`config.mk`:
```
export PLATFORM = ihp-sg13g2
export DESIGN_NAME = uart_tx_periph
export DESIGN_NICKNAME = d
export VERILOG_FILES = /design/src/rtl/uart_tx_periph_pkg.sv /design/src/rtl/uart_tx_periph_sync_fifo.sv /design/src/rtl/uart_tx_periph.sv
export SDC_FILE = /design/constraint.sdc
export NUM_CORES = 1
export LEC_CHECK = 0
export BUFFER_PORTS_ARGS = -buffer_cell sg13g2_buf_1
export CORE_MARGIN = 22
export CORE_UTILIZATION = 58
export DETAILED_ROUTE_END_ITERATION = 10
export PLACE_DENSITY_LB_ADDON = 0.25
export REMOVE_ABC_BUFFERS = 1
export SLEW_MARGIN = 10
export SYNTH_ARGS = -nofsm -noshare
export SYNTH_HDL_FRONTEND = slang
export SYNTH_SLANG_ARGS = --single-unit
```
`constraint.sdc`:
```
create_clock -name clk -period 1.67 [get_ports clk]
set_clock_uncertainty 0.05 [all_clocks]
set_input_delay 0.167 -clock clk [delete_from_list [all_inputs] [get_ports clk]]
set_output_delay 0.167 -clock clk [all_outputs]
set_load 0.005 [all_outputs]
```
`src/rtl/uart_tx_periph_pkg.sv`:
```
// uart_tx_periph_pkg
//   Shared definitions for the memory-mapped UART transmitter:
//   default register addresses, status-word bit positions, transmit FSM
//   state encoding and small helper functions.
//   Optional feature macro: UART_TX_PARITY_EN (adds the PARITY state).
package uart_tx_periph_pkg;

    localparam logic [31:0] UART_TX_ADDR   = 32'h0000_0054;
    localparam logic [31:0] UART_STAT_ADDR = 32'h0000_0058;

    localparam int UART_BUSY_IDX  = 0;
    localparam int UART_EMPTY_IDX = 1;
    localparam int UART_FULL_IDX  = 2;
    localparam int UART_OVF_IDX   = 3;

    typedef enum logic [2:0] {
        UTX_IDLE  = 3'd0,
        UTX_START = 3'd1,
        UTX_DATA  = 3'd2,
`ifdef UART_TX_PARITY_EN
        UTX_PAR   = 3'd3,
`endif
        UTX_STOP  = 3'd4
    } utx_state_e;

    // Even parity: the bit that makes the total number of ones even.
    function automatic logic even_parity(input logic [7:0] b);
        return ^b;
    endfunction

    // Packs the status flags into the software-visible word; upper bits read 0.
    function automatic logic [31:0] status_word(input logic busy_v,
                                                input logic empty_v,
                                                input logic full_v,
                                                input logic ovf_v);
        logic [31:0] w;
        w                 = 32'h0000_0000;
        w[UART_BUSY_IDX]  = busy_v;
        w[UART_EMPTY_IDX] = empty_v;
        w[UART_FULL_IDX]  = full_v;
        w[UART_OVF_IDX]   = ovf_v;
        return w;
    endfunction

endpackage

```
`src/rtl/uart_tx_periph_sync_fifo.sv`:
```
// sync_fifo
//   Single-clock FIFO, WIDTH bits wide and DEPTH entries deep (power of two,
//   at least 2). Pointers wrap naturally; the occupancy count is one bit wider
//   than the pointers so full and empty never alias. A push on a full FIFO is
//   accepted only when a pop happens in the same cycle.
// Ports:
//   clk, rst     clock, synchronous active-high reset (empties the FIFO)
//   push, din    write strobe and data
//   pop          read strobe (ignored while empty)
//   head         oldest entry, valid while !empty
//   full, empty  occupancy flags, registered-state derived
module sync_fifo #(
    parameter int WIDTH = 8,
    parameter int DEPTH = 8
) (
    input  logic             clk,
    input  logic             rst,
    input  logic             push,
    input  logic             pop,
    input  logic [WIDTH-1:0] din,
    output logic [WIDTH-1:0] head,
    output logic             full,
    output logic             empty
);
    localparam int            AW       = $clog2(DEPTH);
    localparam logic [AW-1:0] PTR_ONE  = AW'(1);
    localparam logic [AW-1:0] PTR_ZERO = AW'(0);
    localparam logic [AW:0]   CNT_ONE  = (AW + 1)'(1);
    localparam logic [AW:0]   CNT_ZERO = (AW + 1)'(0);
    localparam logic [AW:0]   CNT_FULL = (AW + 1)'(DEPTH);

    logic [WIDTH-1:0] mem_r [DEPTH];
    logic [AW-1:0]    wr_ptr_r;
    logic [AW-1:0]    rd_ptr_r;
    logic [AW:0]      count_r;
    logic             wr_en_s;
    logic             rd_en_s;

    assign full    = (count_r == CNT_FULL);
    assign empty   = (count_r == CNT_ZERO);
    assign head    = mem_r[rd_ptr_r];
    assign rd_en_s = pop && !empty;
    assign wr_en_s = push && (!full || rd_en_s);

    // Storage array: holds data only, so it needs no reset.
    always_ff @(posedge clk) begin
        if (wr_en_s) begin
            mem_r[wr_ptr_r] <= din;
        end
    end

    // Pointer and occupancy tracking.
    always_ff @(posedge clk) begin
        if (rst) begin
            wr_ptr_r <= PTR_ZERO;
            rd_ptr_r <= PTR_ZERO;
            count_r  <= CNT_ZERO;
        end else begin
            if (wr_en_s) begin
                wr_ptr_r <= wr_ptr_r + PTR_ONE;
            end
            if (rd_en_s) begin
                rd_ptr_r <= rd_ptr_r + PTR_ONE;
            end
            case ({wr_en_s, rd_en_s})
                2'b10:   count_r <= count_r + CNT_ONE;
                2'b01:   count_r <= count_r - CNT_ONE;
                default: count_r <= count_r;
            endcase
        end
    end

endmodule

```
`src/rtl/uart_tx_periph.sv`:
```
// uart_tx_periph
//   Memory-mapped UART transmitter. Byte stores to TX_ADDR are queued in a
//   FIFO_DEPTH-entry FIFO and serialised LSB first on tx with one start and
//   one stop bit, CLK_DIV clocks per bit. A store to STAT_ADDR with data[0]=1
//   clears the sticky overflow flag.
//   Optional feature macro: UART_TX_PARITY_EN inserts an even-parity bit
//   between the last data bit and the stop bit.
// Ports:
//   clk, rst   clock, synchronous active-high reset
//   address    data-bus byte address
//   data       store data (low byte)
//   write      one-cycle store strobe
//   rd_data    status word {28'b0, overflow, full, empty, busy} at STAT_ADDR, else 0
//   tx         serial output, idle high
//   busy       FIFO non-empty or a frame in progress
module uart_tx_periph
    import uart_tx_periph_pkg::*;
#(
    parameter int          CLK_DIV    = 434,
    parameter int          FIFO_DEPTH = 8,
    parameter logic [31:0] TX_ADDR    = UART_TX_ADDR,
    parameter logic [31:0] STAT_ADDR  = UART_STAT_ADDR
) (
    input  logic        clk,
    input  logic        rst,
    input  logic [31:0] address,
    input  logic [7:0]  data,
    input  logic        write,
    output logic [31:0] rd_data,
    output logic        tx,
    output logic        busy
);
    localparam logic [15:0] BAUD_LOAD = 16'(CLK_DIV - 1);
    localparam logic [2:0]  LAST_BIT  = 3'd7;

    logic        tx_wr_s;
    logic        stat_wr_s;
    logic        pop_s;
    logic [7:0]  head_s;
    logic        full_s;
    logic        empty_s;
    logic        busy_s;
    logic        baud_done_s;

    utx_state_e  state_r;
    utx_state_e  state_nxt_s;
    logic [15:0] baud_r;
    logic [15:0] baud_nxt_s;
    logic [2:0]  bit_idx_r;
    logic [2:0]  bit_idx_nxt_s;
    logic [7:0]  shift_r;
    logic [7:0]  shift_nxt_s;
    logic        tx_r;
    logic        tx_nxt_s;
    logic        overflow_r;
`ifdef UART_TX_PARITY_EN
    logic        parity_r;
    logic        parity_nxt_s;
`endif

    assign tx_wr_s     = write && (address == TX_ADDR);
    assign stat_wr_s   = write && (address == STAT_ADDR);
    assign baud_done_s = (baud_r == 16'd0);
    assign busy_s      = !empty_s || (state_r != UTX_IDLE);

    assign busy    = busy_s;
    assign tx      = tx_r;
    assign rd_data = (address == STAT_ADDR) ?
                     status_word(busy_s, empty_s, full_s, overflow_r) : 32'h0000_0000;

    sync_fifo #(
        .WIDTH (8),
        .DEPTH (FIFO_DEPTH)
    ) u_fifo (
        .clk   (clk),
        .rst   (rst),
        .push  (tx_wr_s),
        .pop   (pop_s),
        .din   (data),
        .head  (head_s),
        .full  (full_s),
        .empty (empty_s)
    );

    // Sticky overflow: a dropped push sets it, software clears it; set wins.
    always_ff @(posedge clk) begin
        if (rst) begin
            overflow_r <= 1'b0;
        end else if (tx_wr_s && full_s && !pop_s) begin
            overflow_r <= 1'b1;
        end else if (stat_wr_s && data[0]) begin
            overflow_r <= 1'b0;
        end else begin
            overflow_r <= overflow_r;
        end
    end

    // Transmit FSM, baud counter, shift register and registered tx pin.
    always_ff @(posedge clk) begin
        if (rst) begin
            state_r   <= UTX_IDLE;
            baud_r    <= 16'd0;
            bit_idx_r <= 3'd0;
            shift_r   <= 8'h00;
            tx_r      <= 1'b1;
`ifdef UART_TX_PARITY_EN
            parity_r  <= 1'b0;
`endif
        end else begin
            state_r   <= state_nxt_s;
            baud_r    <= baud_nxt_s;
            bit_idx_r <= bit_idx_nxt_s;
            shift_r   <= shift_nxt_s;
            tx_r      <= tx_nxt_s;
`ifdef UART_TX_PARITY_EN
            parity_r  <= parity_nxt_s;
`endif
        end
    end

    // Next-state logic; tx is computed from the next state so the pin is a flop.
    always_comb begin
        state_nxt_s   = state_r;
        baud_nxt_s    = baud_r;
        bit_idx_nxt_s = bit_idx_r;
        shift_nxt_s   = shift_r;
        pop_s         = 1'b0;
        tx_nxt_s      = 1'b1;
`ifdef UART_TX_PARITY_EN
        parity_nxt_s  = parity_r;
`endif

        case (state_r)
            UTX_IDLE: begin
                // Only registered FIFO state is seen, so a fresh push waits one cycle.
                if (!empty_s) begin
                    pop_s         = 1'b1;
                    shift_nxt_s   = head_s;
                    bit_idx_nxt_s = 3'd0;
                    baud_nxt_s    = BAUD_LOAD;
                    state_nxt_s   = UTX_START;
`ifdef UART_TX_PARITY_EN
                    parity_nxt_s  = even_parity(head_s);
`endif
                end else begin
                    state_nxt_s = UTX_IDLE;
                end
            end
            UTX_START: begin
                if (baud_done_s) begin
                    baud_nxt_s  = BAUD_LOAD;
                    state_nxt_s = UTX_DATA;
                end else begin
                    baud_nxt_s = baud_r - 16'd1;
                end
            end
            UTX_DATA: begin
                if (baud_done_s) begin
                    baud_nxt_s = BAUD_LOAD;
                    if (bit_idx_r == LAST_BIT) begin
                        bit_idx_nxt_s = 3'd0;
`ifdef UART_TX_PARITY_EN
                        state_nxt_s   = UTX_PAR;
`else
                        state_nxt_s   = UTX_STOP;
`endif
                    end else begin
                        bit_idx_nxt_s = bit_idx_r + 3'd1;
                        shift_nxt_s   = {1'b0, shift_r[7:1]};
                    end
                end else begin
                    baud_nxt_s = baud_r - 16'd1;
                end
            end
`ifdef UART_TX_PARITY_EN
            UTX_PAR: begin
                if (baud_done_s) begin
                    baud_nxt_s  = BAUD_LOAD;
                    state_nxt_s = UTX_STOP;
                end else begin
                    baud_nxt_s = baud_r - 16'd1;
                end
            end
`endif
            UTX_STOP: begin
                if (baud_done_s) begin
                    baud_nxt_s  = 16'd0;
                    state_nxt_s = UTX_IDLE;
                end else begin
                    baud_nxt_s = baud_r - 16'd1;
                end
            end
            default: begin
                baud_nxt_s    = 16'd0;
                bit_idx_nxt_s = 3'd0;
                state_nxt_s   = UTX_IDLE;
            end
        endcase

        case (state_nxt_s)
            UTX_START: tx_nxt_s = 1'b0;
            UTX_DATA:  tx_nxt_s = shift_nxt_s[0];
`ifdef UART_TX_PARITY_EN
            UTX_PAR:   tx_nxt_s = parity_nxt_s;
`endif
            default:   tx_nxt_s = 1'b1;
        endcase
    end

endmodule

```
[Word level (Yosys, flattened, before mapping)]
Memory sizes are Yosys's and may differ from the RTL's. A register that Yosys moved wholly into a read port is not among the register bits.
Index checks and enable logic that the tools add are counted.
Operators by class
  multipliers: 0
  equal/unequal tests: 14
  bitwise operators: 1
  div/mod/pow operators: 0
  $add $sub $neg: 6
  muxes and demuxes: 29
  reductions and logical operators: 23
  shift operators: 0
  $lt $le $gt $ge: 0
Operators by type and width (number)
  == test 32 x 7 -> 1 bit (second input constant): 2
  two-way mux 16 bit: 3
  case mux 16 bit (3 select lines): 1
  two-way mux 3 bit: 9
  two-way mux 8 bit: 3
  logical NOT 16 bit: 1
  case mux 8 bit (2 select lines): 1
  subtractor 16 x 1 -> 16 bit (second input constant): 1
  case mux 3 bit (4 select lines): 1
  adder 3 x 1 -> 3 bit (second input constant): 3
  case mux 3 bit (3 select lines): 1
  case mux 4 bit (2 select lines): 1
  logical AND 1 bit: 7
  two-way mux 1 bit: 7
  == test 3 x 1 -> 1 bit (second input constant): 2
  == test 3 x 2 -> 1 bit (second input constant): 2
  == test 3 bit (second input constant): 2
  inequality test 2 bit (second input constant): 3
  nonzero test 2 bit: 3
  adder 4 x 1 -> 4 bit (second input constant): 1
  == test 4 bit (second input constant): 1
  logical NOT 4 bit: 1
  two-way mux 4 bit: 1
  AND reduction 4 bit: 1
  other kinds (11): 15
Word-level totals
  register bits after elaboration: 42
  latch bits: 0
  memories: 1
  memory bits (read-only): 0
  input port bits: 43
  RAM bits: 64
  logic and storage cells: 84
Memories
  u_fifo.mem_r: depth 8, width 8, rd ports 1, clocked after Yosys merged registers in 1, write ports 1, line uart_tx_periph_sync_fifo.sv:32  | logic [WIDTH-1:0] mem_r [DEPTH];

[Longest topological paths before layout]
Gate-level depths: netlist of the first run.
  depth in word-level cells: 8
  gate-level depth with buffers: 9
  depth with buffers taken out: 7

[Modules after synthesis]
Synthesis of the first run repeated with hierarchy kept, for this count alone.
Second synthesis, totals
  cells, all modules: 565
  area, all modules: 10770.0 µm²
Modules (own cells, without submodules)
  sync_fifo: area an instance 6539.1 µm², instances 1, cells each 248, sequential area each 3772.1 µm²
  uart_tx_periph: area an instance 4230.9 µm², instances 1, cells each 317, sequential area each 1567.6 µm²

[Least setup slack after synthesis of the first run]
Ideal clock, no wire load.
  path kind: in2reg
  from: input port address[18]
  to: memory u_fifo.mem_r[5][1]
  stages: 9
  slack: 219 ps
  setup time: 118 ps
  arrival: 1283 ps
  cell sequence: nor4_2 > nand4_1 > nor4_2 > buf_8 > and2_1 > buf_8 > nand4_1 > buf_4 > mux2_1
On the way
  longest elaborated chain between the ends: 5
Ends and longest elaborated chain
  start: declaration: line uart_tx_periph.sv:26  | input logic [31:0] address,
  == test 32 x 7 -> 1 bit: line uart_tx_periph.sv:61  | assign tx_wr_s = write && (address == TX_ADDR);
  logical AND 1 bit: line uart_tx_periph.sv:61
  logical AND 1 bit: line uart_tx_periph_sync_fifo.sv:43  | assign wr_en_s = push && (!full || rd_en_s);
  two-way mux 1 bit: line uart_tx_periph_sync_fifo.sv:47  | if (wr_en_s) begin
  two-way mux 1 bit (not written as such): line uart_tx_periph_sync_fifo.sv:48  | mem_r[wr_ptr_r] <= din;
  end: declaration: line uart_tx_periph_sync_fifo.sv:32
No other way between the ends.

[Worst setup path after layout of the first run]
  from: register u_fifo.count_r[1]
  to: output port rd_data[0]
On the way
  longest elaborated chain between the ends: 4
Ends and longest elaborated chain
  start: declaration: line uart_tx_periph_sync_fifo.sv:35  | logic [AW:0] count_r;
  start signal: assignment: line uart_tx_periph_sync_fifo.sv:66  | 2'b10: count_r <= count_r + CNT_ONE;
  start signal: assignment: line uart_tx_periph_sync_fifo.sv:67  | 2'b01: count_r <= count_r - CNT_ONE;
  start signal: assignment: line uart_tx_periph_sync_fifo.sv:68  | default: count_r <= count_r;
  logical NOT 4 bit: line uart_tx_periph_sync_fifo.sv:40  | assign empty = (count_r == CNT_ZERO);
  logical NOT 1 bit: line uart_tx_periph.sv:64  | assign busy_s = !empty_s || (state_r != UTX_IDLE);
  logical OR 1 bit: line uart_tx_periph.sv:64
  two-way mux 4 bit: line uart_tx_periph.sv:68  | assign rd_data = (address == STAT_ADDR) ?
  end: declaration: line uart_tx_periph.sv:29  | output logic [31:0] rd_data,
No other way between the ends.

==> impl_results.md, run 1 <==
- Initial antenna violation count: 0
- Syn Inst Count: 523
- Placed cell areas: 11500 µm²
- Max-Slew Margin vs Limit: 0.895
- Failing checks: max-fanout violations
- Min-delay src: write
- RSZ-0062 raised after global routing: no
- Synth top area cells: dfrbpq_1 (51%), mux2_1 (13%), mux4_1 (5.9%)
- Number of remaining DRC errors: 0
- RD Place Congestion: 0.516
- Syn-to-layout area delta: 14.1%
- Top-area cell type share of the netlist area: 0.513
- WHS Path Cells: 4
- Final wirelength: 17500 µm
- Pwr dens: 577 nW/µm²
- Seq/Total Area, Yosys: 0.513
- CTS buffer count: 17
- Routed vias: 4023
- Synthesized area per cell: 19.9 µm²
- Worst skew pair latency: 0.34 ns
- Starting Density: 0.589
- Slew @ Worst Pin: 0.263 ns
- CTS Buffer Depth: 2
- Minimum clock period: 1.50 ns
- Final hold vios: 0
- Io pins: 77
- Die Span Y: 178 µm
- Leak: 0.425 µW
- Fmax: 0.666 GHz
- H-tree Lvls: 4
- Final period util: 0.899
- Worst Path Max Fanout: 8
- Die Wd: 178 µm
- Post-synthesis register bit count: 109
- Core Box Area: 17700 µm²
- TritonCTS clock tree: built
- FF-to-FF path depth: 6
- Drt pass-1 iters: 4
- Worst Path Required: 1.45 ns
- First-pass GRT wire length: 27800 µm
- Largest net degree at the start of global routing: 17
- Metal4 WL: 420 µm
- Synth cell types: 35
- Main synth FF type: dfrbpq_1
- Design area: 11900 µm²
- Yosys Warn Count: 1
- Min-Delay Path Class: primary input to register
- Metal3 wire len: 7000 µm
- Die area: 31700 µm²
- ANT nets after route: 0
- Kind of critical path: register to output port
- Nets@finish: 737
- Share of cells above drive strength 1: 0.0705
- Drt wl/cell: 25.2 µm
- Metal2 WL: 10100 µm
- Top cell type by total area after synthesis: dfrbpq_1
- Vias per cell: 5.79
- Reg2Reg Setup Slack: 0.23 ns
- Final setup viols: 0
- Worst Path Arrival: 1.28 ns
- Slew Limit Fails: 0
- R2r startpoint: baud_r[0]$_SDFFE_PP0P_
- WHS Endpoint: overflow_r$_SDFFE_PP0P_
- GRT overflow: 0
- Maximum VDD drop: 0.00757 V
- ANT cells: 0
- Max Cap Viol: 0
- Crit. End Element: output port
- Max-fanout violation count: 1
- Dpl hpwl: 13800 µm
- Setup WS pre-CTS: 0.0160 ns
- Fillers: 806
- Root Buffer: buf_4
- Reg2reg end: baud_r[10]$_SDFFE_PP0P_
- Outcome: complete, but fails checks
- Final worst slack: 0.168 ns
- DRT iter0 DRCs: 245
- Vias in the first global route: 4216
- Clock sink count: 109
- N_taps: 0
- GRT Util Overall: 0.0771
- Clk slew on worst S/H paths: 0.04 ns
- IO Port Bufs: 48
- Cell Area, Synth: 10400 µm²
- # rows: 35
- Setup crit start kind: register
- Overall Power: 6860 µW
==> registers in the layout (all words and copies together), names as in the netlist, named ones only <==
| register | count |
|---|---|
| u_fifo.mem_r | 64 |
| baud_r | 16 |
| shift_r | 8 |
| u_fifo.count_r | 4 |
| bit_idx_r | 3 |
| state_r | 3 |
| u_fifo.rd_ptr_r | 3 |
| u_fifo.wr_ptr_r | 3 |
| overflow_r | 1 |
| tx | 1 |
==> power by group <==
part	switching, µW	total (µW)	internal (µW)
clock	611	1340	729
combinational	913	1540	625
sequential	166	3980	3810
==> worst max-delay path: stages (launching register included) <==
cell and delay (ns):
dfrbpq_1 0.24, or4_1 0.23, nor2_2 0.10, inv_1 0.12, buf_4 0.12, and2_1 0.07
buf_1 0.07
==> final cells by class <==
class                      instances  area [µm²]  share of cell area
multi-input combinational        327        4350               0.366
inverter                          11        59.9             0.00504
clock buffer                      17         392              0.0330
sequential                       109        5340               0.450
timing repair buffer              91         724              0.0610
clock inverter                     3        16.3             0.00138
tie                              137         994              0.0837
==> kinds of logic after synthesis <==
family	share of synthesized area
AOI/OAI and AO/OA	0.0741
xor gates and xnor gates	0.00977
buffers and inverters	0.0684
DFF	0.513
muxes	0.188
other	0.00140
and+or+nand+nor	0.146
==> synth_stat cells (all sizes together), types with 11 or more instances <==
| library cell | instances |
|---|---|
| nand3 | 12 |
| nor3 | 16 |
| nand4 | 11 |
| nand2 | 26 |
| buf | 74 |
| mux2 | 74 |
| nor4 | 15 |
| dfrbpq | 109 |
| a21oi | 32 |
| inv | 11 |
| a22oi | 12 |
| mux4 | 16 |
| o21ai | 25 |
| nor2 | 37 |
==> cells in the final DEF, fill, tap and decap left out, drive strengths merged <==
cell type,synthesis,routed
nor3,16,16
dfrbpq,109,109
nor2b,5,5
mux4,16,16
nand2b,8,8
mux2,74,74
xnor2,2,2
and3,3,3
or4,2,2
a22oi,12,12
and2,8,8
tiehi,1,109
inv,11,14
nand3b,3,3
xor2,5,5
a21o,4,4
nand4,11,11
nand2,26,26
a221oi,5,5
or2,2,2
o21ai,25,25
buf,74,108
nor2,37,37
nand3,12,12
or3,4,4
a21oi,32,32
tielo,1,28
nor4,15,15
==> stage by stage <==
step	hold WS (ns)	util	instances	setup TNS [ns]
after floorplan	0.170	-	584	-7.26
after global placement	0.219	0.649	674	0
after detailed placement	0.226	0.649	674	0
after CTS	0.0273	0.672	694	0
after global routing	0.0420	0.673	695	0
final	0.0393	0.673	695	0
==> routing by layer <==
metal   global-route usage  up-vias  part of all wire
Metal3               0.108       71              0.40
Metal2               0.214     1815              0.58
Metal1                   -     2137                 -
Metal5                   0        -                 0
Metal4            0.000145        0             0.024
==> worst max-delay path by stage <==
stage	start	end	slack (ns)	depth (start not counted)
finish	u_fifo.count_r[1]$_SDFFE_PP0P_	rd_data[0]	0.17	6
global route	state_r[2]$_SDFF_PP0_	rd_data[0]	0.04	7
floorplan	address[18]	u_fifo.mem_r[3][0]$_DFFE_PP_	-0.19	6
global placement	address[27]	u_fifo.mem_r[5][4]$_DFFE_PP_	0.06	8
CTS	state_r[2]$_SDFF_PP0_	rd_data[0]	0.004	7
detailed placement	address[27]	u_fifo.mem_r[5][4]$_DFFE_PP_	0.02	8
==> repair_timing <==
item,in CTS,in global routing
gates resized for setup,1,1
pin swaps,0,1
setup buffers,0,1
hold buffers,0,0
setup endpoints to repair,2,2
Note: power is estimated with default switching activity, not from simulation.
==> run 2, diff against run 1 <==
Settings changed: REMOVE_ABC_BUFFERS 1 to not set.
==> run 2 against run 1 <==
The flow still finishes with violations (max-fanout violations). Maximum frequency is 1.2% higher. Wire length is 0.76% higher. Hold slack better by 0.025 ns. Sequential share of layout area hardly changed. Clock power hardly changed. Critical path depth is 1 higher. Critical path type unchanged. Critical endpoint unchanged. Largest cell class unchanged. Largest power group unchanged. Highest routed layer unchanged.
==> impl_results.md, run 2 (synthesis results as in run 1) <==
- Outcome: complete, but fails checks
- Failing checks: max-fanout violations
- Clk slew on worst S/H paths: 0.04 ns
- Maximum VDD drop: 0.0247 V
- Worst Path Max Fanout: 8
- Largest net degree at the start of global routing: 17
- WHS Path Cells: 4
- Max Cap Viol: 0
- Placed cell areas: 11400 µm²
- Vias in the first global route: 4123
- Drt pass-1 iters: 4
- Reg2Reg Setup Slack: 0.24 ns
- CTS Buffer Depth: 2
- Footprint of the multi-input gates: 4350 µm²
- Share of cells above drive strength 1: 0.0731
- Final period util: 0.889
- Crit. End Element: output port
- Most frequent cells in the layout: tiehi (109), dfrbpq_1 (108), buf_1 (83), mux2_1 (74), nor2_1 (34)
- Final hold vios: 0
- RD Place Congestion: 0.476
- FF-to-FF path depth: 7
- Fmax: 0.674 GHz
- Core Box Area: 17700 µm²
- Worst Path Arrival: 1.27 ns
- TritonCTS clock tree: built
- Comb pwr share: 0.231
- First-pass GRT wire length: 27300 µm
- ANT cells: 0
- Crit-path cells: nor2_2 -> nand2_2 -> nor2_2 -> inv_2 -> buf_4 -> and2_1 -> buf_1
- GRT overflow: 0
- Routed vias: 4079
- Slew Limit Fails: 0
- DRT iter0 DRCs: 187
- Storage element area: 5340 µm²
- Kind of critical path: register to output port
- Starting Density: 0.589
- Pwr dens: 582 nW/µm²
- Reg2reg end: shift_r[1]$_SDFFE_PP0P_
- Io pins: 77
- Clock power share: 0.194
- GRT Util Overall: 0.0758
- Clock sink count: 109
- Max FFs per register: 64
- Final wirelength: 17700 µm
- Minimum clock period: 1.48 ns
- Most common cell after layout, fill and taps aside: tiehi
- Sw Pwr: 1730 µW
- Slew @ Worst Pin: 0.319 ns
- Design area: 11900 µm²
- Max-Slew Margin vs Limit: 0.873
- ANT nets after route: 0
- H-tree Lvls: 4
- # rows: 35
- IO Port Bufs: 48
- Setup crit start kind: register
- Drt wl/cell: 25.3 µm
- Fillers: 831
- N_taps: 0
- WHS Endpoint: overflow_r$_SDFFE_PP0P_
- Die Span Y: 178 µm
- Sequential Power Share: 0.575
- Syn-to-layout area delta: 14.1%
- Largest regs: u_fifo.mem_r: 64 flops, baud_r: 16 flops, shift_r: 8 flops
- Initial antenna violation count: 0
- Die Wd: 178 µm
- P_int: 5180 µW
- Die area: 31700 µm²
- Finished Layout Cells: 698
- Worst Path Required: 1.45 ns
- RSZ-0062 raised after global routing: no
- Nets@finish: 740
- Final setup viols: 0
- Number of remaining DRC errors: 0
- Most frequent CP cell: nor2_2
- Leak: 0.420 µW
- Root Buffer: buf_4
- Largest reg by FF count: u_fifo.mem_r
- Switching share of power: 0.251
- CTS buffer count: 17
- Fin Setup TNS: 0 ns
- R2r startpoint: baud_r[8]$_SDFFE_PP0P_
- Dpl hpwl: 13900 µm
- Max-fanout violation count: 1
- Critical path's slowest cell: dfrbpq_2
- Vias per cell: 5.84
- Min-Delay Path Class: primary input to register
- Worst skew pair latency: 0.33 ns
- Min-delay src: write
- CP peak stage delay: 0.23 ns
- Cells after DPL: 677
-- run 2: changes by cell type in the layout (fill, tap and decap cells not counted), moves of 2 or more --
cell,previous run,this run
inv_2,0,2
buf_4,6,4
buf_2,6,8
inv_1,14,12
buf_1,79,83
-- run 2: how the worst max path moves through the flow --
stage,startpoint,endpoint,slack [ns],cells past startpoint
3_3_place_gp,address[18],u_fifo.mem_r[2][5]$_DFFE_PP_,0.06,8
3_5_place_dp,address[27],u_fifo.mem_r[2][1]$_DFFE_PP_,0.01,8
6_report,state_r[2]$_SDFF_PP0_,rd_data[0],0.19,7
5_1_grt,state_r[2]$_SDFF_PP0_,rd_data[0],0.07,7
2_1_floorplan,address[18],u_fifo.mem_r[5][1]$_DFFE_PP_,0.22,9
4_1_cts,state_r[2]$_SDFF_PP0_,rd_data[0],0.04,8
-- run 2: timing repair --
| action | 4_1_cts | 5_1_grt |
|---|---|---|
| hold buffers | 0 | 0 |
| resized for setup | 3 | 2 |
| setup buffers | 1 | 1 |
| setup endpoints to repair | 2 | 1 |
| pin swaps | 1 | 1 |
-- run 2: worst max-delay path: cells and delay by family, from the launching register on --
kind | cells | cell delay (ns)
simple gates | 4 | 0.43
flops | 1 | 0.23
buf+inv | 3 | 0.27
-- run 2: final cells by class --
cell class              instances  area share
tie cells                     137      0.0837
clock inverters                 3     0.00138
flip-flops and latches        109       0.450
inverters                      11     0.00535
clock buffers                  17      0.0330
multi-input cells             327       0.366
repair buffers                 94      0.0605
-- run 2: power by group through the flow --
| stage | Combinational [µW] | Clock [µW] | Sequential (µW) |
|---|---|---|---|
| after global placement | 1490 | 0 | 4000 |
| after CTS | 1570 | 1380 | 3970 |
| after detailed placement | 1540 | 0 | 4010 |
| after global routing | 1740 | 1460 | 3990 |
| final | 1590 | 1340 | 3970 |
| after floorplan | 1240 | 0 | 3920 |
-- run 2: metrics by stage --
stage	utilization	setup slack, ns	hold slack (ns)	total power (µW)
floorplan	-	0.219	0.205	5160
global placement	0.648	0.0565	0.221	5490
finish	0.673	0.185	0.0640	6910
detailed placement	0.648	0.0111	0.224	5550
CTS	0.672	0.0425	0.0377	6920
global route	0.673	0.0663	0.0542	7190
-- run 2: metal layers --
metal   routed length (µm)  GRT usage  vias to the layer above
Metal1                   -          -                     2149
Metal5                   0          0                        -
Metal3                6750      0.105                       93
Metal2               10400      0.210                     1837
Metal4                 529    0.00116                        0
==> run 3, diff against run 2 <==
Settings changed: ABC_AREA set to 1.
==> run 3 against run 2 <==
The run ends with max-fanout violations, negative setup slack unresolved. Non-clock buffer count is 49 higher. Combinational power is 94% lower. Total power decreased by 27%. First-iteration DRC count rose by 12%. Global-route usage grew 0.88 points. Critical path type is now register to register. Largest power group unchanged. Highest routed layer unchanged.
==> impl_results.md, run 3 <==
- # rows: 35
- Metal3 wire len: 7520 µm
- Clock sink count: 109
- Die Wd: 177 µm
- RSZ-0062 raised after global routing: yes
- Synth cell types: 28
- Pwr dens: 401 nW/µm²
- Final wirelength: 19200 µm
- H-tree Lvls: 4
- Slew Limit Fails: 0
- GRT overflow: 0
- Post-synthesis mux area share: 0.00176
- Dpl hpwl: 15200 µm
- Max FFs per register: 64
- Synthesized area per cell: 14.7 µm²
- Setup WS pre-CTS: -0.102 ns
- Min-Delay Path Class: primary input to register
- Max-Slew Margin vs Limit: 0.859
- Share of cells above drive strength 1: 0.106
- Final worst slack: -0.0232 ns
- Max Cap Viol: 0
- Worst Path Required: 1.83 ns
- Post-synthesis register bit count: 109
- Clk slew on worst S/H paths: 0.04 ns
- Metal2 WL: 11100 µm
- Drt wl/cell: 20.3 µm
- Io pins: 77
- Seq/Total Area, Yosys: 0.519
- Compound-gate portion of the synthesized area: 0.145
- Final hold vios: 0
- Slew @ Worst Pin: 0.355 ns
- Fin Setup TNS: -0.143 ns
- Maximum VDD drop: 0.00402 V
- Main synth FF type: dfrbpq_1
- Most common cell after layout, fill and taps aside: buf_1
- CTS Buffer Depth: 2
- CTS buffer count: 17
- Final period util: 1.01
- Die area: 31400 µm²
- Drt pass-1 iters: 4
- Worst Path Max Fanout: 7
- Syn-to-layout area delta: 22.7%
- Design area: 12600 µm²
- TritonCTS clock tree: built
- Synth top area cells: dfrbpq_1 (52%), o21ai_1 (9.5%), nand2_1 (7.1%)
- IO Port Bufs: 48
- Core Util, Final: 0.717
- Starting Density: 0.584
- Most frequent cells in the layout: buf_1 (126), tiehi (109), o21ai_1 (108), dfrbpq_1 (107), nand2_1 (92)
- Synth top cells by count: dfrbpq_1 (109), o21ai_1 (108), nand2_1 (101)
- Failing checks: max-fanout violations, negative setup slack
- GRT Util Overall: 0.0846
- Initial antenna violation count: 0
- RD Place Congestion: 0.496
- Cell Area, Synth: 10300 µm²
- Largest regs: u_fifo.mem_r: 64 flops, baud_r: 16 flops, shift_r: 8 flops
- Most common cell in the synthesized netlist: dfrbpq_1
- Top cell type by total area after synthesis: dfrbpq_1
- Minimum clock period: 1.69 ns
- Setup crit start kind: register
- Vias in the first global route: 4949
- Die Span Y: 177 µm
- Final hold slack: 0.0765 ns
- Largest reg by FF count: u_fifo.mem_r
- Fillers: 854
- Crit. End Element: register
- Syn Inst Count: 698
- Worst skew pair latency: 0.34 ns
- Metal4 WL: 589 µm
- Largest family of logic cells by synthesized area: simple AND/OR/NAND/NOR gates
- Routed vias: 5043
- Xor/xnor share of the synthesized area: 0.0127
- Max-fanout violation count: 1
- DRT iter0 DRCs: 210
- Core Box Area: 17600 µm²
- Placed cell areas: 11800 µm²
- N_taps: 0
- First-pass GRT wire length: 30800 µm
- Leak: 0.367 µW
- Yosys Warn Count: 1
- Kind of critical path: register to register
- Top-area cell type share of the netlist area: 0.519
- ANT cells: 0
- Worst Path Arrival: 1.86 ns
- Fmax: 0.591 GHz
- Vias per cell: 5.35
- Largest net degree at the start of global routing: 17
- ANT nets after route: 0
- Number of remaining DRC errors: 0
- Nets@finish: 973
- Root Buffer: buf_4
- Final setup viols: 13
- Outcome: complete, but fails checks
- Simple-Gate Fraction of Synth Area: 0.234
==> run 3: cell types whose count changed in the layout (fill, tap and decap cells not counted), moves of 10 or more <==
cell,change
a21oi_1,+10
a21oi_2,+13
a22oi_1,-11
buf_1,+43
inv_1,+57
mux2_1,-73
mux4_1,-16
nand2_1,+68
nand2_2,+23
nand2b_1,+23
nand3_1,+40
nor2_1,-10
nor4_2,-10
o21ai_1,+83
==> run 3: critical path, stage by stage, from the launching register on <==
cell	delay, ns
dfrbpq_2	0.19
nor2_2	0.06
nand4_1	0.13
nor3_2	0.11
nand4_1	0.15
nor3_2	0.11
nand3_1	0.13
nor3_2	0.18
nor2_2	0.08
inv_2	0.04
nand3b_1	0.12
buf_8	0.13
nand2_2	0.04
a21oi_2	0.05
==> run 3: cells by family (layout without fill, tap and decap cells) <==
| logic type | Yosys count | in the layout |
|---|---|---|
| muxes | 1 | 1 |
| AOI/OAI and AO/OA | 164 | 164 |
| and+or+nand+nor | 279 | 279 |
| other | 2 | 137 |
| DFF | 109 | 109 |
| buffers and inverters | 134 | 244 |
| xor gates and xnor gates | 9 | 9 |
==> run 3: layout make-up <==
| type | instances | area [µm²] | area share |
|---|---|---|---|
| Inverter | 69 | 381 | 0.0302 |
| Clock inverter | 3 | 16.3 | 0.00129 |
| Sequential cell | 109 | 5340 | 0.424 |
| Tie cell | 137 | 994 | 0.0788 |
| Timing Repair Buffer | 143 | 1230 | 0.0978 |
| Multi-Input combinational cell | 453 | 4170 | 0.330 |
| Clock buffer | 29 | 479 | 0.0380 |
==> run 3: path summary, 6_finish.rpt <==
check | end | startpoint | slack (ns) | cells after the start
worst max register to register | shift_r[3]$_SDFFE_PP0P_ | baud_r[0]$_SDFFE_PP0P_ | -0.02 | 13
worst min register to register | u_fifo.mem_r[6][6]$_DFFE_PP_ | u_fifo.mem_r[6][6]$_DFFE_PP_ | 0.24 | 2
worst max-delay path | shift_r[3]$_SDFFE_PP0P_ | baud_r[0]$_SDFFE_PP0P_ | -0.02 | 13
worst min-delay path | overflow_r$_SDFFE_PP0P_ | write | 0.08 | 4
==> run 3: per-stage QoR <==
stage / std cells / power [µW]
after detailed placement: 892 / 3650
after global placement: 892 / 3650
final: 943 / 5060
after floorplan: 833 / 3630
after global routing: 943 / 5190
after CTS: 942 / 5080
==> run 3: layer usage <==
metal   vias up  GRT usage  part of all wire
Metal1     2681          -                 -
Metal2     2254      0.236              0.58
Metal3      108      0.117              0.39
Metal4        0          0             0.031
Metal5        -          0                 0
==> run 3: report_power, final <==
| group | internal [µW] | total [µW] | switching [µW] |
|---|---|---|---|
| logic | 21.2 | 99.5 | 78.2 |
| registers | 3520 | 3520 | 0.00684 |
| clock network | 810 | 1440 | 631 |
==> run 3: what timing repair did <==
item                                    in CTS  in global routing
endpoints found under the setup margin      14                 46
endpoints found under the hold margin        1                  0
resized for setup                            6                 29
setup buffers                               17                  5
pin swaps                                    0                  5
hold buffers                                 1                  0
